This run uses the ASAP7 PDK with modified .lib files. The gates' delay, capacitance and power values were changed, so the results differ from those of the original ASAP7. The other PDK files (.lef, .gds, wire RC) are unchanged.

<file path="src/rtl/spi_slave_pkg.sv">
// rtl/spi_slave_pkg.sv - shared SPI mode constants, default idle word and FSM state type
package spi_slave_pkg;

    // SPI modes as {CPOL, CPHA}
    localparam logic [1:0] SPI_MODE0 = 2'b00;
    localparam logic [1:0] SPI_MODE1 = 2'b01;
    localparam logic [1:0] SPI_MODE2 = 2'b10;
    localparam logic [1:0] SPI_MODE3 = 2'b11;

    // Word shifted out when the host has not supplied one (sliced to DW bits)
    localparam logic [31:0] TX_IDLE_DEFAULT = 32'h0000_00FF;

    typedef enum logic {
        ST_IDLE   = 1'b0,
        ST_ACTIVE = 1'b1
    } state_t;

endpackage

</file>
<file path="src/rtl/spi_slave_sync.sv">
// rtl/spi_slave_sync.sv - two-flop synchronizer with a third flop for lead/trail edge pulses
module spi_slave_sync
    import spi_slave_pkg::*;
#(
    parameter logic IDLE    = 1'b0,
    parameter logic RST_VAL = 1'b0
) (
    input  logic clk,
    input  logic rst,
    input  logic pin,
    output logic lead,
    output logic trail
);

    logic [2:0] sr;

    // sr[1] is the synchronized level, sr[2] its previous value for edge detection
    always_ff @(posedge clk) begin
        if (rst) begin
            sr <= {3{RST_VAL}};
        end else begin
            sr <= {sr[1:0], pin};
        end
    end

    // lead: level leaves IDLE; trail: level returns to IDLE
    assign lead  = (sr[1] != IDLE) && (sr[2] == IDLE);
    assign trail = (sr[1] == IDLE) && (sr[2] != IDLE);

endmodule

</file>
<file path="src/rtl/spi_slave.sv">
// rtl/spi_slave.sv - oversampled SPI target with pulsed rx port and one-deep tx hold buffer
module spi_slave
    import spi_slave_pkg::*;
#(
    parameter int            DW      = 8,
    parameter logic          CPOL    = SPI_MODE0[1],
    parameter logic          CPHA    = SPI_MODE0[0],
    parameter logic [DW-1:0] TX_IDLE = TX_IDLE_DEFAULT[DW-1:0]
) (
    input  logic          clk,
    input  logic          rst,
    input  logic          spi_sck,
    input  logic          spi_ss,
    input  logic          spi_mosi,
    output logic          spi_miso,
    output logic          spi_miso_oe,
    input  logic [DW-1:0] tx_data,
    input  logic          tx_valid,
    output logic          tx_ready,
    output logic [DW-1:0] rx_data,
    output logic          rx_valid,
    output logic          tx_underrun,
    output logic          busy
);

    localparam int CW = (DW > 2) ? $clog2(DW) : 1;
    localparam logic [CW-1:0] LAST_BIT = CW'(DW - 1);

    state_t        state;
    state_t        state_nxt;
    logic          sck_lead;
    logic          sck_trail;
    logic          ss_fall;
    logic          ss_rise;
    logic [1:0]    mosi_sr;
    logic          mosi_s;
    logic [CW-1:0] bit_cnt;
    logic          frame_first;
    logic [DW-1:0] rx_shift;
    logic [DW-1:0] tx_shift;
    logic [DW-1:0] hold;
    logic          hold_full;
    logic          in_frame;
    logic          start;
    logic          do_sample;
    logic          do_shift;
    logic          reload;
    logic          accept;
    logic [DW-1:0] rx_next;

    // SCK resets to its idle level so leaving reset never fakes an edge
    spi_slave_sync #(.IDLE(CPOL), .RST_VAL(CPOL)) u_sck_sync (
        .clk   (clk),
        .rst   (rst),
        .pin   (spi_sck),
        .lead  (sck_lead),
        .trail (sck_trail)
    );

    // SS resets low so a reset inside a frame cannot see a falling edge until SS has gone high
    spi_slave_sync #(.IDLE(1'b1), .RST_VAL(1'b0)) u_ss_sync (
        .clk   (clk),
        .rst   (rst),
        .pin   (spi_ss),
        .lead  (ss_fall),
        .trail (ss_rise)
    );

    // Two-flop synchronizer for MOSI; sampled together with the three-flop SCK edge
    always_ff @(posedge clk) begin
        if (rst) begin
            mosi_sr <= 2'b00;
        end else begin
            mosi_sr <= {mosi_sr[0], spi_mosi};
        end
    end

    assign mosi_s = mosi_sr[1];

    // An SS deassert in the same clk as an SCK edge wins, so edges only count while staying selected
    assign in_frame  = (state == ST_ACTIVE) && !ss_rise;
    assign start     = (state == ST_IDLE) && ss_fall;
    assign do_sample = in_frame && (CPHA ? sck_trail : sck_lead);
    assign do_shift  = in_frame && (CPHA ? sck_lead : sck_trail);
    assign reload    = start || (do_shift && !frame_first && (bit_cnt == '0));
    assign accept    = tx_valid && !hold_full;
    assign rx_next   = {rx_shift[DW-2:0], mosi_s};

    // FSM state register
    always_ff @(posedge clk) begin
        if (rst) begin
            state <= ST_IDLE;
        end else begin
            state <= state_nxt;
        end
    end

    // FSM next state: selected while synchronized SS is low
    always_comb begin
        state_nxt = state;
        case (state)
            ST_IDLE:   if (ss_fall) state_nxt = ST_ACTIVE;
            ST_ACTIVE: if (ss_rise) state_nxt = ST_IDLE;
            default:   state_nxt = ST_IDLE;
        endcase
    end

    // Bit counter, shift registers, hold buffer and pulsed status outputs
    always_ff @(posedge clk) begin
        if (rst) begin
            bit_cnt     <= '0;
            frame_first <= 1'b0;
            rx_shift    <= '0;
            tx_shift    <= '0;
            hold        <= '0;
            hold_full   <= 1'b0;
            rx_data     <= '0;
            rx_valid    <= 1'b0;
            tx_underrun <= 1'b0;
        end else begin
            rx_valid    <= 1'b0;
            tx_underrun <= 1'b0;

            if (reload) begin
                if (hold_full) begin
                    tx_shift  <= hold;
                    hold_full <= 1'b0;
                end else if (tx_valid) begin
                    tx_shift <= tx_data;
                end else begin
                    tx_shift    <= TX_IDLE;
                    tx_underrun <= 1'b1;
                end
            end else begin
                if (accept) begin
                    hold      <= tx_data;
                    hold_full <= 1'b1;
                end
                if (do_shift && !frame_first) begin
                    tx_shift <= {tx_shift[DW-2:0], 1'b0};
                end
            end

            if (do_shift && frame_first) begin
                frame_first <= 1'b0;
            end

            if (do_sample) begin
                rx_shift    <= rx_next;
                frame_first <= 1'b0;
                if (bit_cnt == LAST_BIT) begin
                    bit_cnt  <= '0;
                    rx_data  <= rx_next;
                    rx_valid <= 1'b1;
                end else begin
                    bit_cnt <= bit_cnt + 1'b1;
                end
            end

            if (start) begin
                bit_cnt     <= '0;
                frame_first <= 1'b1;
            end else if ((state == ST_ACTIVE) && ss_rise) begin
                bit_cnt <= '0;
            end
        end
    end

    assign tx_ready    = !hold_full;
    assign spi_miso    = (state == ST_ACTIVE) && tx_shift[DW-1];
    assign spi_miso_oe = (state == ST_ACTIVE);
    assign busy        = (state == ST_ACTIVE);

endmodule

</file>
<file path="config.mk">
export PLATFORM = asap7
export DESIGN_NAME = spi_slave
export DESIGN_NICKNAME = d
export VERILOG_FILES = /design/src/rtl/spi_slave_pkg.sv /design/src/rtl/spi_slave_sync.sv /design/src/rtl/spi_slave.sv
export SDC_FILE = /design/constraint.sdc
export NUM_CORES = 1
export LEC_CHECK = 0
export ABC_CLOCK_PERIOD_IN_PS = 450
export BC_NLDM_LIB_FILES = /design/modified/asap7sc7p5t_AO_RVT_FF_nldm_211120.lib /design/modified/asap7sc7p5t_INVBUF_RVT_FF_nldm_220122.lib /design/modified/asap7sc7p5t_OA_RVT_FF_nldm_211120.lib /design/modified/asap7sc7p5t_SIMPLE_RVT_FF_nldm_211120.lib /design/modified/asap7sc7p5t_SEQ_RVT_FF_nldm_220123.lib
export BUFFER_PORTS_ARGS = -buffer_cell BUFx4_ASAP7_75t_R
export CAP_MARGIN = 20
export CORE_MARGIN = 1
export CORE_UTILIZATION = 62
export CORNER = BC
export CTS_CLUSTER_DIAMETER = 10
export CTS_CLUSTER_SIZE = 25
export DETAILED_ROUTE_END_ITERATION = 7
export HOLD_SLACK_MARGIN = 5.0
export MAX_ROUTING_LAYER = M5
export PLACE_DENSITY = 0.95
export SETUP_SLACK_MARGIN = 40.0
export SLEW_MARGIN = 0
export SYNTH_ARGS = -nofsm -noshare
export SYNTH_HDL_FRONTEND = slang
export SYNTH_HIERARCHICAL = 1
export SYNTH_MINIMUM_KEEP_SIZE = 0
export SYNTH_SLANG_ARGS = --single-unit
</file>
<file path="constraint.sdc">
# times in ps, capacitances in fF
create_clock -name clk -period 450 [get_ports clk]
set_clock_uncertainty 5 [all_clocks]
set_input_delay 67.5 -clock clk [delete_from_list [all_inputs] [get_ports clk]]
set_output_delay 67.5 -clock clk [all_outputs]
set_load 2 [all_outputs]
</file>
<file path="asap7_excerpts/config.mk">
# Excerpt of asap7/config.mk
# A value set with ?= is a default, which the design's own settings replace.
export DONT_USE_CELLS          = *x1p*_ASAP7* *xp*_ASAP7*
export DONT_USE_CELLS          += SDF* ICG*
export PLACE_DENSITY ?= 0.60
export MIN_ROUTING_LAYER       ?= M2
export MIN_CLK_ROUTING_LAYER   ?= M4
export MAX_ROUTING_LAYER       ?= M7
</file>
<file path="asap7_excerpts/tech.lef">
# Excerpt of asap7/lef/asap7_tech_1x_201209.lef
LAYER M2
  TYPE ROUTING ;
  DIRECTION HORIZONTAL ;
  WIDTH 0.018 ;
  PITCH 0.045 0.036 ;
END M2
LAYER M3
  TYPE ROUTING ;
  DIRECTION VERTICAL ;
  PITCH 0.036 ;
  WIDTH 0.018 ;
END M3
LAYER M4
  TYPE ROUTING ;
  DIRECTION HORIZONTAL ;
  PITCH 0.048 ;
  WIDTH 0.024 ;
END M4
LAYER M5
  TYPE ROUTING ;
  DIRECTION VERTICAL ;
  PITCH 0.048 ;
  WIDTH 0.024 ;
END M5
LAYER M6
  TYPE ROUTING ;
  DIRECTION HORIZONTAL ;
  PITCH 0.064 ;
  WIDTH 0.032 ;
END M6
LAYER M7
  TYPE ROUTING ;
  DIRECTION VERTICAL ;
  PITCH 0.064 ;
  WIDTH 0.032 ;
  TYPE ROUTING ;
  DIRECTION VERTICAL ;
END M7
# Excerpt of asap7/lef/asap7sc7p5t_28_R_1x_220121a.lef
SITE asap7sc7p5t
  CLASS CORE ;
  SIZE 0.054 BY 0.270 ;
END asap7sc7p5t
</file>
<file path="asap7_excerpts/setRC.tcl">
# Excerpt of asap7/setRC.tcl
# Resistance in kohm and capacitance in fF, per um of wire. Final timing uses extracted values instead.
set_layer_rc -layer M2 -resistance 4.62311E-02 -capacitance 1.84542E-01
set_layer_rc -layer M3 -resistance 3.63251E-02 -capacitance 1.53955E-01
set_layer_rc -layer M4 -resistance 2.03083E-02 -capacitance 1.89434E-01
set_layer_rc -layer M5 -resistance 1.93005E-02 -capacitance 1.71593E-01
set_layer_rc -layer M6 -resistance 1.18619E-02 -capacitance 1.76146E-01
set_layer_rc -layer M7 -resistance 1.25311E-02 -capacitance 1.47030E-01
set_wire_rc -signal -resistance 3.23151E-02 -capacitance 1.73323E-01
set_wire_rc -clock -resistance 5.13971E-02 -capacitance 1.44549E-01
</file>
<file path="asap7_excerpts/modified/cells.lib">
/* Modified .lib (not the original ASAP7 values) */
/* An excerpt, not the whole library; the values are the modified ones that the flow read. Cells:
   for some kinds of gate, the type with the most total area after synthesis (run 1). It also covers
   part of the worst setup path after layout (run 1). Delay tables are given for some arcs of that
   path, cut to the rows and columns near its slews and loads. Of an arc's conditions, only those
   that set its delay on the path are kept. Further tables are examples, with their first few index
   points only. Units and nominal conditions, the same in each file, are given once. Everything else
   is left out. */
/* /design/modified/asap7sc7p5t_AO_RVT_FF_nldm_211120.lib (modified) */
library (asap7sc7p5t_AO_RVT_FF_nldm_211120) {
  delay_model : table_lookup;
  capacitive_load_unit (1,ff);
  leakage_power_unit : "1pW";
  time_unit : "1ps";
  voltage_unit : "1V";
  nom_voltage : 0.77;
  lu_table_template (delay_template_7x7_x1) {
    variable_1 : input_net_transition;
    variable_2 : total_output_net_capacitance;
  }
  cell (AO21x1_ASAP7_75t_R) {
    area : 0.08748;
    pin (Y) {
      direction : output;
      function : "(A1 * A2) + (B)";
      timing () {
        related_pin : "B";
        timing_sense : positive_unate;
        timing_type : combinational;
        when : "(!A1 * A2)";
        cell_rise (delay_template_7x7_x1) {
          index_1 ("10, 20, 40");
          index_2 ("0.72, 1.44, 2.88");
          values ( \
            "11.5952, 13.6596, 17.5112", \
            "13.6742, 15.7814, 19.6714", \
            "16.459, 18.5754, 22.4568" \
          );
        }
      }
    }
    pin (A1) {
      direction : input;
      capacitance : 0.582808;
    }
    pin (A2) {
      direction : input;
      capacitance : 0.596123;
    }
    pin (B) {
      direction : input;
      capacitance : 0.596395;
    }
  }
  cell (AOI221x1_ASAP7_75t_R) {
    area : 0.20412;
    leakage_power () {
      value : 28.7649;
    }
    pin (Y) {
      direction : output;
      function : "(!A1 * !B1 * !C) + (!A1 * !B2 * !C) + (!A2 * !B1 * !C) + (!A2 * !B2 * !C)";
    }
    pin (A1) {
      direction : input;
      capacitance : 0.917123;
    }
    pin (A2) {
      direction : input;
      capacitance : 0.873926;
    }
    pin (B1) {
      direction : input;
      capacitance : 0.919375;
    }
    pin (B2) {
      direction : input;
      capacitance : 0.880966;
    }
    pin (C) {
      direction : input;
      capacitance : 0.896141;
    }
  }
}
/* /design/modified/asap7sc7p5t_INVBUF_RVT_FF_nldm_220122.lib (modified) */
library (asap7sc7p5t_INVBUF_RVT_FF_nldm_211120) {
  lu_table_template (delay_template_7x7_x1) {
    variable_1 : input_net_transition;
    variable_2 : total_output_net_capacitance;
  }
  cell (BUFx2_ASAP7_75t_R) {
    area : 0.0729;
    leakage_power () {
      value : 66.9735;
    }
    pin (Y) {
      direction : output;
      function : "A";
    }
    pin (A) {
      direction : input;
      capacitance : 0.588583;
    }
  }
  cell (BUFx4_ASAP7_75t_R) {
    area : 0.10206;
    pin (Y) {
      direction : output;
      function : "A";
      timing () {
        related_pin : "A";
        timing_sense : positive_unate;
        timing_type : combinational;
        cell_fall (delay_template_7x7_x1) {
          index_1 ("5, 10");
          index_2 ("11.52, 23.04, 46.08");
          values ( \
            "24.998, 32.1791, 45.5448", \
            "26.5189, 33.7114, 47.0768" \
          );
        }
      }
    }
    pin (A) {
      direction : input;
      capacitance : 0.593605;
    }
  }
  cell (INVx1_ASAP7_75t_R) {
    area : 0.04374;
    leakage_power () {
      value : 21.2005;
    }
    pin (Y) {
      direction : output;
      function : "!A";
      timing () {
        related_pin : "A";
        timing_sense : negative_unate;
        timing_type : combinational;
        cell_rise (delay_template_7x7_x1) {
          index_1 ("40, 80");
          index_2 ("11.52, 23.04");
          values ( \
            "53.6804, 88.9695", \
            "69.8414, 105.255" \
          );
        }
      }
    }
    pin (A) {
      direction : input;
      capacitance : 0.909342;
    }
  }
}
/* /design/modified/asap7sc7p5t_OA_RVT_FF_nldm_211120.lib (modified) */
library (asap7sc7p5t_OA_RVT_FF_nldm_211120) {
  lu_table_template (delay_template_7x7_x1) {
    variable_1 : input_net_transition;
    variable_2 : total_output_net_capacitance;
  }
  power_lut_template (power_template_7x7_x1) {
    variable_1 : input_transition_time;
    variable_2 : total_output_net_capacitance;
  }
  cell (OA211x2_ASAP7_75t_R) {
    area : 0.11664;
    leakage_power () {
      value : 97.7843;
    }
    pin (Y) {
      direction : output;
      function : "(A1 * B * C) + (A2 * B * C)";
      timing () {
        related_pin : "A1";
        timing_sense : positive_unate;
        timing_type : combinational;
        cell_rise (delay_template_7x7_x1) {
          index_1 ("5, 10, 20");
          index_2 ("1.44, 2.88, 5.76");
          values ( \
            "13.9385, 16.0153, 19.4455", \
            "14.9607, 16.9686, 20.4152", \
            "16.9287, 18.9854, 22.4191" \
          );
        }
      }
      internal_power () {
        related_pin : "C";
        when : "(!A1 * A2 * B)";
        rise_power (power_template_7x7_x1) {
          index_1 ("5, 10");
          index_2 ("1.44, 2.88, 5.76");
          values ( \
            "0.16931, 0.173736, 0.180548", \
            "0.16774, 0.172016, 0.178887" \
          );
        }
      }
    }
    pin (A1) {
      direction : input;
      capacitance : 0.487049;
    }
    pin (A2) {
      direction : input;
      capacitance : 0.513377;
    }
    pin (B) {
      direction : input;
      capacitance : 0.393315;
    }
    pin (C) {
      direction : input;
      capacitance : 0.402535;
    }
  }
}
/* /design/modified/asap7sc7p5t_SIMPLE_RVT_FF_nldm_211120.lib (modified) */
library (asap7sc7p5t_SIMPLE_RVT_FF_nldm_250407) {
  lu_table_template (delay_template_7x7) {
    variable_1 : input_net_transition;
    variable_2 : total_output_net_capacitance;
  }
  power_lut_template (power_template_7x7) {
    variable_1 : input_transition_time;
    variable_2 : total_output_net_capacitance;
  }
  cell (AND4x1_ASAP7_75t_R) {
    area : 0.10206;
    cell_leakage_power : 51.7216;
    leakage_power () {
      value : 51.7216;
    }
    pin (Y) {
      direction : output;
      function : "(A * B * C * D)";
      timing () {
        related_pin : "B";
        timing_sense : positive_unate;
        timing_type : combinational;
        cell_rise (delay_template_7x7) {
          index_1 ("80, 160");
          index_2 ("0.72, 1.44");
          values ( \
            "35.2938, 38.7455", \
            "43.1186, 46.7163" \
          );
        }
      }
    }
    pin (A) {
      direction : input;
      capacitance : 0.775956;
    }
    pin (B) {
      direction : input;
      capacitance : 0.724354;
    }
    pin (C) {
      direction : input;
      capacitance : 0.722291;
    }
    pin (D) {
      direction : input;
      capacitance : 0.743466;
    }
  }
  cell (NAND2x1_ASAP7_75t_R) {
    area : 0.08748;
    cell_leakage_power : 47.4648;
    leakage_power () {
      value : 47.4648;
    }
    pin (Y) {
      direction : output;
      function : "(!A) + (!B)";
      timing () {
        related_pin : "A";
        timing_sense : negative_unate;
        timing_type : combinational;
        cell_rise (delay_template_7x7) {
          index_1 ("5, 10");
          index_2 ("0.72, 1.44");
          values ( \
            "6.1264, 7.70819", \
            "7.42124, 9.01248" \
          );
        }
      }
    }
    pin (A) {
      direction : input;
      capacitance : 1.17609;
    }
    pin (B) {
      direction : input;
      capacitance : 1.1778;
    }
  }
  cell (NOR2x1_ASAP7_75t_R) {
    area : 0.08748;
    cell_leakage_power : 21.1015;
    leakage_power () {
      value : 21.1015;
    }
    pin (Y) {
      direction : output;
      function : "(!A * !B)";
      timing () {
        related_pin : "A";
        timing_sense : negative_unate;
        timing_type : combinational;
        cell_rise (delay_template_7x7) {
          index_1 ("5, 10, 20");
          index_2 ("0.72, 1.44, 2.88");
          values ( \
            "6.58985, 8.42458, 12.0131", \
            "7.77353, 9.66682, 13.2732", \
            "9.29849, 11.5558, 15.5631" \
          );
        }
      }
      internal_power () {
        related_pin : "B";
        rise_power (power_template_7x7) {
          index_1 ("5, 10");
          index_2 ("0.72, 1.44");
          values ( \
            "0.36715, 0.375634", \
            "0.357716, 0.364752" \
          );
        }
      }
    }
    pin (A) {
      direction : input;
      capacitance : 1.01318;
    }
    pin (B) {
      direction : input;
      capacitance : 1.0269;
    }
  }
  cell (OR2x6_ASAP7_75t_R) {
    area : 0.17496;
    cell_leakage_power : 216.955;
    leakage_power () {
      value : 216.955;
    }
    pin (Y) {
      direction : output;
      function : "(A) + (B)";
      timing () {
        related_pin : "A";
        timing_sense : positive_unate;
        timing_type : combinational;
        cell_rise (delay_template_7x7) {
          index_1 ("5, 10");
          index_2 ("2.88, 5.76, 11.52");
          values ( \
            "14.0062, 15.7938, 18.7965", \
            "15.4758, 17.2594, 20.2655" \
          );
        }
      }
    }
    pin (A) {
      direction : input;
      capacitance : 1.03505;
    }
    pin (B) {
      direction : input;
      capacitance : 1.03064;
    }
  }
}
/* /design/modified/asap7sc7p5t_SEQ_RVT_FF_nldm_220123.lib (modified) */
library (asap7sc7p5t_SEQ_RVT_FF_nldm_220123) {
  lu_table_template (delay_template_7x7) {
    variable_1 : input_net_transition;
    variable_2 : total_output_net_capacitance;
  }
  power_lut_template (passive_power_template_7x1) {
    variable_1 : input_transition_time;
  }
  cell (DFFHQNx1_ASAP7_75t_R) {
    area : 0.2916;
    leakage_power () {
      value : 120.558;
    }
    pin (QN) {
      direction : output;
      function : "IQN";
      timing () {
        related_pin : "CLK";
        timing_sense : non_unate;
        timing_type : rising_edge;
        cell_rise (delay_template_7x7) {
          index_1 ("5, 10");
          index_2 ("0.72, 1.44, 2.88");
          values ( \
            "26.3288, 28.9272, 33.1757", \
            "27.5557, 30.1231, 34.3763" \
          );
        }
      }
    }
    pin (CLK) {
      direction : input;
      capacitance : 0.51157;
      internal_power () {
        when : "(!D * !QN)";
        fall_power (passive_power_template_7x1) {
          index_1 ("5, 10, 20");
          values ( \
            "0.540154, 0.535794, 0.531913" \
          );
        }
      }
    }
    pin (D) {
      direction : input;
      capacitance : 0.608923;
    }
    ff (IQN,IQNN) {
      clocked_on : "CLK";
      next_state : "!D";
    }
  }
}
</file>
The following results are with the modified .lib, not the original.
== Word-level counts from Yosys, hierarchy flattened ==
Index checks and enable logic that the tools add are counted.

* Add/subtract/negate cells: 1
* Equal/unequal tests: 1
* Multiplexer cells: 13
* Bitwise logic cells: 7
* Reductions and logical operators: 27

{| class="wikitable"
|+ Operators with widths
! cell !! number
|-
| 2-to-1 mux 8 bit || 4
|-
| logical AND 1 bit || 14
|-
| 2-to-1 mux 1 bit || 7
|-
| NOT 1 bit || 7
|-
| OR reduction 3 bit || 2
|-
| AND reduction 2 bit || 2
|-
| OR reduction 2 bit || 2
|-
| adder 3 x 1 -> 3 bit, second input constant || 1
|-
| equality test 3 bit, second input constant || 1
|-
| logical NOT 1 bit || 3
|-
| logical NOT 3 bit || 1
|-
| 2-to-1 mux 3 bit || 1
|-
| nonzero test 3 bit || 1
|-
| case mux 1 bit (2 select lines) || 1
|-
| nonzero test 2 bit || 1
|-
| logical OR 1 bit || 1
|}

* Flip-flop bits (word level): 47
* Bits of input ports: 14
* Output and inout port bits: 14
* Word-level logic and storage cells: 62

== Depth between registers and ports, before layout ==
Gate-level depths: netlist (run 1).

* Depth in word-level cells: 10
* Gate-level depth with buffers: 9
* Depth with buffers taken out: 6

== Hierarchy ==
The synthesis (run 1) kept the hierarchy.

{| class="wikitable"
|+ By module, submodules not included
! module !! times used !! cells each !! area each (µm²) !! sequential area each (µm²)
|-
| spi_slave || 1 || 198 || 27.440 || 11.956
|-
| spi_slave_sync || 2 || 10 || 1.545 || 0.875
|}

== Worst setup path before layout (run 1) ==
Ideal clock, no wire load.

* Path type: flip-flop to flip-flop
* Start point: register u_sck_sync.sr[1]
* End point: register rx_data[7]
* Library setup time: 11.7 ps
* Data arrival time: 171.2 ps
* Required time: 433.3 ps
* Slack: 262.2 ps
* Cell stages (with the launch flop): 10
* Path buffers: 3
* Period minus slack after synthesis: 187.8 ps
* Cells stage by stage: DFFHQNx1 > INVx2 > AND2x4 > BUFx2 > INVx1 > OR5x1 > BUFx6f > BUFx12f > NAND2x1 > OA211x2

* Cells in the longest elaborated chain, start to end: 3

{| class="wikitable"
|+ Ends and longest elaborated chain
! item !! line !! source
|-
| start: declaration || spi_slave_sync.sv:15 || <nowiki>logic [2:0] sr;</nowiki>
|-
| start signal: assignment || spi_slave_sync.sv:20 || <nowiki>sr <= {3{RST_VAL}};</nowiki>
|-
| start signal: assignment || spi_slave_sync.sv:22 || <nowiki>sr <= {sr[1:0], pin};</nowiki>
|-
| logical AND 1 bit || spi_slave_sync.sv:27 || <nowiki>assign lead = (sr[1] != IDLE) && (sr[2] == IDLE);</nowiki>
|-
| named net sck_lead || spi_slave.sv:31 || <nowiki>logic sck_lead;</nowiki>
|-
| logical AND 1 bit || spi_slave.sv:83 || <nowiki>assign do_sample = in_frame && (CPHA ? sck_trail : sck_lead);</nowiki>
|-
| AND reduction 2 bit (no line) || n/a ||
|-
| end signal: assignment || spi_slave.sv:153 || <nowiki>rx_data <= rx_next;</nowiki>
|-
| end: declaration || spi_slave.sv:20 || <nowiki>output logic [DW-1:0] rx_data,</nowiki>
|}

The timed path passes the listed nets, and every way through them passes these cells.
A chain may end at the register's enable or synchronous reset.

== The excerpt's cells in the synthesized netlist (run 1) ==
{| class="wikitable"
|+ Instances and area
! cell !! number !! total area (µm²)
|-
| DFFHQNx1 || 47 || 13.705
|-
| NOR2x1 || 27 || 2.362
|-
| OA211x2 || 17 || 1.983
|-
| AOI221x1 || 7 || 1.429
|-
| NAND2x1 || 16 || 1.400
|-
| AO21x1 || 13 || 1.137
|-
| INVx1 || 23 || 1.006
|-
| AND4x1 || 8 || 0.816
|-
| BUFx2 || 11 || 0.802
|-
| OR2x6 || 1 || 0.175
|-
| types not in the excerpt (17) || 48 || 5.715
|-
| all cells || 218 || 30.531
|}

== Cell delays on the worst setup path of the routed design (run 1) ==
Extracted parasitics: loads include the wires, and delays are computed at the effective capacitance, not at the whole load.

* Path type: input port to flip-flop
* Input arrival: 67.5 ps

{| class="wikitable"
|+ Arc by arc
! cell !! timing arc !! edge in and out !! input wire delay (ps) !! input slew (ps) !! fanout !! load (fF) !! cell delay (ps) !! arrival at the output (ps)
|-
| BUFx4 || A to Y || fall to fall || 0.0 || 0.1 || 28 || 30.91 || 30.8 || 98.3
|-
| INVx1 || A to Y || fall to rise || 4.7 || 49.5 || 27 || 18.13 || 76.4 || 179.4
|-
| AND4x1 || B to Y || rise to rise || 1.8 || 137.4 || 1 || 0.68 || 40.7 || 222.0
|-
| AO21x1 || B to Y || rise to rise || 0.1 || 13.8 || 1 || 0.76 || 12.5 || 234.5
|}

* Data arrival time: 234.5 ps
* Required time: 477.4 ps
* Slack: 242.9 ps

The following results are with the modified .lib, not the original.
==> qor.txt, run 1 <==
worst rel slew slack: 56.97%
largest net degree at the start of global routing: 29
Die ar.: 81.31 µm²
top layer in use: M5
Layout area overhead: 10.89%
Tmin final: 207.1 ps
max-cap violations: 0
Post-synth top cells: DFFHQNx1, NOR2x1, INVx1, OA211x2, NAND2x1
final wirelength: 442 µm
Clk pin slew, worst setup/hold paths: 29 ps
Top Ports: 28
PwrDens: 6292 nW/µm²
worst skew pair latency: 40 ps
FP Rows: 25
register area share after synthesis: 44.89%
Fmax achieved: 4.828 GHz
RSZ-0062 raised after global routing: false
count of different cell masters after synthesis: 27
postcts setup bufs: 0
status: complete, no violations
Async S/R FF share, synth: 0%
Fillers: 225
Mapped Avg Cell Area: 0.1401 µm²
Reg2Reg Depth: 6
remaining antenna violation count after routing: 0
hold path startpoint: u_ss_sync/sr[0]$_SDFF_PP0_
DRC: 0
Detailed Routing Iterations Pass 1: 3
multi-input combinational cell area: 14.14 µm²
critical path arrival: 235 ps
WP data required: 477 ps
origin of the worst setup path: rst
Critical R2R Launch: u_ss_sync/sr[2]$_SDFF_PP0_
WL per Instance: 1.535 µm
Total GRT Usage: 9.459%
hold_buf cts: 0
antenna fix cells: 0
worst hold path class: reg2reg
GP Congestion: 0.5322
number of buffers created by CTS: 5
hold depth: 1
startpoint type of the worst setup path: input port
Hold Vio Cnt, Final: 0
synthesized flop and latch total: 47
Setup crit end kind: register
setup ws final: 242.9 ps
M2 wire length: 174 µm
ranking of synthesized cells by area: DFFHQNx1, NOR2x1, OA211x2, AOI221x1, NAND2x1
# port buffers: 27
deepest clock path buffer count: 2
htree depth: 2
share of post-route cells with drive strength above 1: 31.93%
pre-CTS setup slack: 202.0 ps
Synthesized Nets: 232
WS Path Type: in2reg
first-pass GRT wire length: 747 µm
critical path peak fanout: 28
max-slew violation count: 0
Initial Util: 64.93%
GRT Residual Overflow: 0
Yosys top cell by area: DFFHQNx1
clk root buf: BUFx2
TritonCTS clock tree: done
Die Width: 9.017 µm
post-cts sizing count: 0
Vias per Instance: 6.535
# clock sinks: 47
Iter 0 DRT Violations: 37
Setup TNS Final: 0 ps
cell area after synthesis: 30.53 µm²
Die H: 9.017 µm
Hold WS: 22.63 ps
Top FF cell, synth: DFFHQNx1
Leak: 0.01529 µW
DR vias: 1,882
Post-Synthesis Cells: 218
CORE AREA: 47.02 µm²
number of global-route vias before repair: 1,716
DR WL M3: 209 µm
Final nets: 251
Worst-Margin Slew: 137.7 ps
VDD IR-drop max: 0.001629 V
period utilisation layout: 46.03%
count leader, synth: DFFHQNx1
Reg area: 13.71 µm²
post-detail-place hpwl: 317.5 µm
Yosys top cell area share: 44.89%
M4 WL: 46 µm
Warnings, synthesis: 34
Final setup viols: 0
## layer usage
metal | GRT usage (%) | up-vias
M7 | - | -
M6 | - | 0
M5 | 2.345 | 0
M4 | 3.385 | 11
M3 | 12.52 | 99
M2 | 17.53 | 985
M1 | - | 787
## registers in the layout (all words and copies together), names as in the netlist, 2 cells and up
name and cells:
u_ss_sync/sr 3, rx_data 8, u_sck_sync/sr 3, hold 8, tx_shift 8, rx_shift 7
mosi_sr 2, bit_cnt 3
## kinds of logic (layout without fill, tap and decap cells)
family,Yosys count,count (layout),synth area share [%]
and+or+nand+nor,66,66,20.73
AOI/OAI and AO/OA,63,63,25.60
DFF,47,47,44.89
buffers and inverters,42,62,8.787
## final cells by class
class / instances / area share, %
Tap cell: 50 / 4.307
Clock buffer: 5 / 1.077
Sequential cell: 47 / 40.48
Multi-Input combinational cell: 129 / 41.77
Timing Repair Buffer: 27 / 8.140
Inverter: 27 / 3.661
Clock inverter: 3 / 0.5599
## power breakdown
part / internal (µW) / switching, µW
sequential: 120 / 3.29
combinational: 9.90 / 15.8
clock: 11.5 / 52.5
total: 141 / 71.5
## stage by stage
step / utilization, % / area, µm² / instances / power [µW]
3_5_place_dp: 70.82 / 33.30 / 280 / 153.4
2_1_floorplan: - / 30.53 / 218 / 147.5
6_report: 72.00 / 33.85 / 288 / 213.0
4_1_cts: 72.00 / 33.85 / 288 / 213.3
3_3_place_gp: 70.82 / 33.30 / 280 / 153.1
5_1_grt: 72.00 / 33.85 / 288 / 219.2
## final timing paths
path	end	slack [ps]
hold reg to reg	u_ss_sync/sr[1]$_SDFF_PP0_	23
setup / recovery	hold[4]$_SDFFE_PP0P_	243
hold / removal	u_ss_sync/sr[1]$_SDFF_PP0_	23
setup reg to reg	rx_data[0]$_SDFFE_PP0P_	251
## critical path, stage by stage
cell and delay [ps]:
BUFx4 31, INVx1 76, AND4x1 41, AO21x1 12
## cell usage in the layout, fill, tap and decap left out, drive strengths merged, types with 2 or more instances in the layout
cell type   n
AND2        7
AND3        2
AND4        8
AO21       13
AO221       8
AOI221      7
BUF        32
DFFHQN     47
INV        30
NAND2      16
NOR2       27
OA21       11
OA211      17
OAI21       4
OR3         2
(Power assumes the default switching activity.)
==> inputs of run 2 (changes only) <==
--- a/config.mk
+++ b/config.mk
@@ -5,19 +5,19 @@
 export SDC_FILE = /design/constraint.sdc
 export NUM_CORES = 1
 export LEC_CHECK = 0
-export ABC_CLOCK_PERIOD_IN_PS = 450
+export ABC_CLOCK_PERIOD_IN_PS = 180
 export BC_NLDM_LIB_FILES = /design/modified/asap7sc7p5t_AO_RVT_FF_nldm_211120.lib /design/modified/asap7sc7p5t_INVBUF_RVT_FF_nldm_220122.lib /design/modified/asap7sc7p5t_OA_RVT_FF_nldm_211120.lib /design/modified/asap7sc7p5t_SIMPLE_RVT_FF_nldm_211120.lib /design/modified/asap7sc7p5t_SEQ_RVT_FF_nldm_220123.lib
 export BUFFER_PORTS_ARGS = -buffer_cell BUFx4_ASAP7_75t_R
 export CAP_MARGIN = 20
 export CORE_MARGIN = 1
-export CORE_UTILIZATION = 62
+export CORE_UTILIZATION = 52
 export CORNER = BC
 export CTS_CLUSTER_DIAMETER = 10
 export CTS_CLUSTER_SIZE = 25
 export DETAILED_ROUTE_END_ITERATION = 7
 export HOLD_SLACK_MARGIN = 5.0
 export MAX_ROUTING_LAYER = M5
-export PLACE_DENSITY = 0.95
+export PLACE_DENSITY = 0.86
 export SETUP_SLACK_MARGIN = 40.0
 export SLEW_MARGIN = 0
 export SYNTH_ARGS = -nofsm -noshare
==> constraint.sdc (replaced) <==
# times in ps, capacitances in fF
create_clock -name clk -period 180 [get_ports clk]
set_clock_uncertainty 5 [all_clocks]
set_input_delay 27 -clock clk [delete_from_list [all_inputs] [get_ports clk]]
set_output_delay 27 -clock clk [all_outputs]
set_load 2 [all_outputs]
The following results are with the modified .lib, not the original.
==> qor.txt, run 2 (synthesized netlist as in run 1, its figures left out) <==
FP Rows: 28 (+12%)
CORE AREA: 57.56 µm² (+22%)
commonest non-fill, non-tap cells in the layout: DFFHQNx1, BUFx3, NOR2x1
Vias per Instance: 6.189 (-5.3%)
remaining antenna violation count after routing: 0 (unchanged)
max-cap violations: 0 (unchanged)
post-detail-place hpwl: 317.4 µm (about the same)
number of global-route vias before repair: 1,966 (+15%)
Hold WS: 9.482 ps (-13.15 ps)
largest net degree at the start of global routing: 28 (-3.4%)
share of post-route cells with drive strength above 1: 44.77% (+13 points)
period utilisation layout: 90.78%
Top Ports: 28 (unchanged)
htree depth: 2 (unchanged)
Die Width: 9.662 µm (+7.2%)
Layout Cells excl Fill: 333 (+16%)
Worst-Margin Slew: 71.86 ps (-65.84 ps)
max-slew violation count: 0 (unchanged)
first-pass GRT wire length: 858 µm (+15%)
GP Congestion: 0.5278 (-0.83%)
Die ar.: 93.35 µm² (+15%)
biggest regs: hold: 8 flops, rx_data: 8 flops, tx_shift: 8 flops
number of buffers created by CTS: 5 (unchanged)
sw frac: 35.00% (+1.4 points)
GR Layer Usage M3: 14.87% (+2.4 points)
Detailed Routing Iterations Pass 1: 4 (+1)
WS Path Type: reg2reg
grt M4 use: 3.175% (-0.21 points)
WL per Instance: 1.580 µm (+2.9%)
commonest non-fill, non-tap cell in the layout: DFFHQNx1
worst skew pair latency: 42 ps (+2 ps)
final wirelength: 526 µm (+19%)
Final nets: 290 (+16%)
M2 usage: 16.26% (-1.3 points)
TritonCTS clock tree: done
GRT Max-Usage Layer: M2
GRT Residual Overflow: 0 (unchanged)
worst hold path class: in2reg
Leak: 0.01994 µW (+30%)
Initial Util: 53.04% (-12 points)
Hold Vio Cnt, Final: 0 (unchanged)
power share of the clock group: 31.0% (+0.9 points)
Setup crit end kind: register
Comb power frac: 13.8% (+1.8 points)
pre-CTS setup slack: 14.44 ps (-187.6 ps)
RSZ-0062 raised after global routing: true
setup ws final: 16.60 ps (-226.3 ps)
Final setup viols: 0 (unchanged)
Fmax achieved: 6.120 GHz
clk root buf: BUFx2
# port buffers: 27 (unchanged)
Setup TNS Final: 0 ps (unchanged)
critical path peak fanout: 9 (-68%)
startpoint type of the worst setup path: register
WP data required: 211 ps (-267 ps)
sequential power share: 55.2% (-2.7 points)
net switching power: 195.8 µW (+170%)
DP Cell Count: 292 (+4.3%)
deepest clock path buffer count: 2 (unchanged)
PwrDens: 14,530 nW/µm² (+130%)
internal power: 363.7 µW (+160%)
Total Power: 559.5 µW (+160%)
critical path arrival: 194 ps (-40 ps)
Tmin final: 163.4 ps
Total GRT Usage: 9.615% (+0.16 points)
antenna fix cells: 0 (unchanged)
worst rel slew slack: 77.54% (+21 points)
status: complete, no violations
DR vias: 2,061 (+9.5%)
Die H: 9.662 µm (+7.2%)
Layout area overhead: 26.12%
DRC: 0 (unchanged)
VDD IR-drop max: 0.004420 V (+170%)
Clk pin slew, worst setup/hold paths: 34 ps (+4 ps)
Iter 0 DRT Violations: 30 (-19%)
# clock sinks: 47 (unchanged)
-- run 2: cell types whose count changed in the layout (fill, tap and decap cells not counted), sizes merged --
| cell | change |
|---|---|
| BUF | +37 |
| NAND2 | +1 |
| OA31 | +1 |
-- run 2: per-layer routing --
layer	routed length, µm	part of all wire (%)	vias up
M1	-	-	869
M2	212	40	1103
M3	267	51	79
M4	38	7.2	10
M5	8	1.5	0
M6	0	0	0
M7	0	0	-
-- run 2: critical path, cell delays in order (launching register included) --
cell      delay, ps
DFFHQNx1         35
INVx2            10
NOR2x1           10
OR2x6            20
OR5x1            35
BUFx6f           19
NAND2x1           7
OA211x2          14
-- run 2: final cells by class --
class                           instances  area, µm²
Clock buffer                            5     0.3645
Clock inverter                          3     0.2333
Fill cell                             276      19.06
Inverter                               27      1.268
Multi-Input combinational cell        131      14.92
Sequential cell                        47      13.72
Tap cell                               56      1.633
Timing Repair Buffer                   64      6.371
-- run 2: worst paths after layout --
kind                            depth (start not counted)                   startpoint                     endpoint  slack, ps
worst min-delay path                                    3                   tx_data[0]         hold[0]$_SDFFE_PP0P_          9
worst max register to register                          7   u_ss_sync/sr[2]$_SDFF_PP0_      rx_data[6]$_SDFFE_PP0P_         17
worst min register to register                          1  u_sck_sync/sr[0]$_SDFF_PP0_  u_sck_sync/sr[1]$_SDFF_PP0_         23
worst max-delay path                                    7   u_ss_sync/sr[2]$_SDFF_PP0_      rx_data[6]$_SDFFE_PP0P_         17
-- run 2: power by group through the flow --
stage,Clock [µW],Combinational [µW],Sequential [µW]
finish,174,77.3,309
global route,185,80.8,309
CTS,174,74.8,309
detailed placement,0,67.3,320
global placement,0,66.6,319
floorplan,0,52.1,319
-- run 2: per-stage QoR --
stage	cell area, µm²	util, %
after CTS	37.46	65.07
final	38.51	66.89
after global routing	38.51	66.89
after detailed placement	34.26	59.52
after global placement	34.26	59.52
after floorplan	30.88	-
-- run 2: repair_timing --
action                                 CTS  global route
setup endpoints to repair               37            48
setup buffers                           16             9
endpoints found under the hold margin    5             0
gates cloned                             4             0
hold buffers                             4             0
resized for setup                       13             7
pin swaps                                3             7
==> inputs of run 3 (changes only) <==
--- a/config.mk
+++ b/config.mk
@@ -17,7 +17,7 @@
 export DETAILED_ROUTE_END_ITERATION = 7
 export HOLD_SLACK_MARGIN = 5.0
 export MAX_ROUTING_LAYER = M5
-export PLACE_DENSITY = 0.86
+export PLACE_DENSITY_LB_ADDON = 0.15
 export SETUP_SLACK_MARGIN = 40.0
 export SLEW_MARGIN = 0
 export SYNTH_ARGS = -nofsm -noshare
The following results are with the modified .lib, not the original.
==> qor.txt, run 3 (synthesized netlist as in run 1, its figures left out) <==
status: complete, no violations
Clk pin slew, worst setup/hold paths: 32 ps (about the same)
post-detail-place hpwl: 320 µm (+0.82%)
startpoint type of the worst setup path: register
Initial Util: 53.04% (unchanged)
number of global-route vias before repair: 1,921 (-2.3%)
VDD IR-drop max: 0.004333 V (-2.0%)
worst rel slew slack: 76.13% (-1.4 points)
sw frac: 33.56% (-1.4 points)
net switching power: 188.7 µW (-3.6%)
Total GRT Usage: 8.930% (-0.68 points)
first-pass GRT wire length: 809 µm (-5.7%)
TritonCTS clock tree: done
critical path peak fanout: 18 (+9)
WS Path Type: reg2reg
Die Width: 9.662 µm (unchanged)
max-cap violations: 0 (unchanged)
Setup TNS Final: 0 ps (unchanged)
critical path arrival: 194 ps (about the same)
Hold Vio Cnt, Final: 0 (unchanged)
share of post-route cells with drive strength above 1: 41.89% (-2.9 points)
Layout area overhead: 22.11%
Tmin final: 164.6 ps (+1.186 ps)
Top Ports: 28 (unchanged)
WP data required: 210 ps (about the same)
Final setup viols: 0 (unchanged)
Die ar.: 93.35 µm² (unchanged)
GP Congestion: 0.5249 (-0.55%)
Comb power frac: 13.1% (-0.7 points)
biggest regs: hold: 8 flops, rx_data: 8 flops, tx_shift: 8 flops
# port buffers: 27 (unchanged)
number of buffers created by CTS: 5 (unchanged)
WL per Instance: 1.480 µm (-6.3%)
Layout Utilization: 64.77% (-2.1 points)
GRT Residual Overflow: 0 (unchanged)
FP Rows: 28 (unchanged)
power share of the clock group: 32.1% (+1.1 points)
Layout Cells excl Fill: 321 (-3.6%)
deepest clock path buffer count: 2 (unchanged)
Detailed Routing Iterations Pass 1: 4 (unchanged)
largest net degree at the start of global routing: 28 (unchanged)
Iter 0 DRT Violations: 42 (+40%)
clk root buf: BUFx2
PwrDens: 15,080 nW/µm² (+3.8%)
sequential power share: 54.8% (-0.4 points)
RSZ-0062 raised after global routing: true
Vias per Instance: 6.209 (+0.32%)
Die H: 9.662 µm (unchanged)
Final nets: 278 (-4.1%)
htree depth: 2 (unchanged)
period utilisation layout: 91.44% (+0.66 points)
Setup crit end kind: register
setup ws final: 15.41 ps (-1.186 ps)
DP Cell Count: 292 (unchanged)
worst hold path class: in2reg
DRC: 0 (unchanged)
max-slew violation count: 0 (unchanged)
commonest non-fill, non-tap cells in the layout: DFFHQNx1, NOR2x1, BUFx4
Worst-Margin Slew: 76.37 ps (+4.508 ps)
DR vias: 1,993 (-3.3%)
worst skew pair latency: 41 ps (about the same)
Total Power: 562.2 µW (+0.48%)
antenna fix cells: 0 (unchanged)
# clock sinks: 47 (unchanged)
pre-CTS setup slack: 17.66 ps (+3.212 ps)
final wirelength: 475 µm (-9.7%)
remaining antenna violation count after routing: 0 (unchanged)
Fmax achieved: 6.076 GHz (-0.72%)
Leak: 0.01876 µW (-6.0%)
internal power: 373.5 µW (+2.7%)
CORE AREA: 57.56 µm² (unchanged)
commonest non-fill, non-tap cell in the layout: DFFHQNx1
run 3: path summary, 6_finish.rpt:
path                            slack [ps]                   startpoint  cells past startpoint                           to
worst min-delay path                    10                      spi_sck                      3  u_sck_sync/sr[0]$_SDFF_PP0_
worst max register to register          15   u_ss_sync/sr[2]$_SDFF_PP0_                      7      rx_data[0]$_SDFFE_PP0P_
worst max-delay path                    15   u_ss_sync/sr[2]$_SDFF_PP0_                      7      rx_data[0]$_SDFFE_PP0P_
worst min register to register          23  u_sck_sync/sr[0]$_SDFF_PP0_                      1  u_sck_sync/sr[1]$_SDFF_PP0_
run 3: critical path, cell delays in order, from the launching register on:
cell      delay, ps
DFFHQNx1         34
INVx2            11
NOR2x1           10
OR2x6            21
OR5x1            33
BUFx6f           19
NAND2x1           8
OA211x2          14
run 3: repair_timing:
item / 4_1_cts / 5_1_grt
hold endpoints to repair: 3 / 2
endpoints found under the setup margin: 37 / 39
gates cloned: 1 / 0
pin swaps: 3 / 5
hold buffers: 3 / 1
gates resized for setup: 12 / 5
setup buffers: 7 / 9
run 3: cell type report:
class	instances	area, µm²
fill	317	20.28
multi-input combinational	130	14.64
sequential	47	13.71
timing repair buffer	53	5.293
tap	56	1.633
inverter	27	1.312
clock buffer	6	0.5395
clock inverter	2	0.1604
run 3: power groups by stage:
stage / Sequential [µW] / Clock, µW / Combinational [µW]
floorplan: 319 / 0 / 52.1
global placement: 319 / 0 / 67.2
detailed placement: 319 / 0 / 67.5
CTS: 308 / 183 / 72.6
global route: 309 / 194 / 77.6
finish: 308 / 181 / 73.5
run 3: through the flow:
step,cell area (µm²),hold WS (ps)
2_1_floorplan,30.88,18.95
3_3_place_gp,34.26,21.40
3_5_place_dp,34.26,21.63
4_1_cts,36.30,5.172
5_1_grt,37.28,7.506
6_report,37.28,10.08
run 3: routing by layer:
layer | GRT usage (%) | up-vias | routed length [µm]
M2 | 14.83 | 1071 | 196
M4 | 2.630 | 20 | 29
M3 | 13.69 | 60 | 234
M6 | - | 0 | 0
M5 | 2.318 | 0 | 16
M1 | - | 842 | -
M7 | - | - | 0
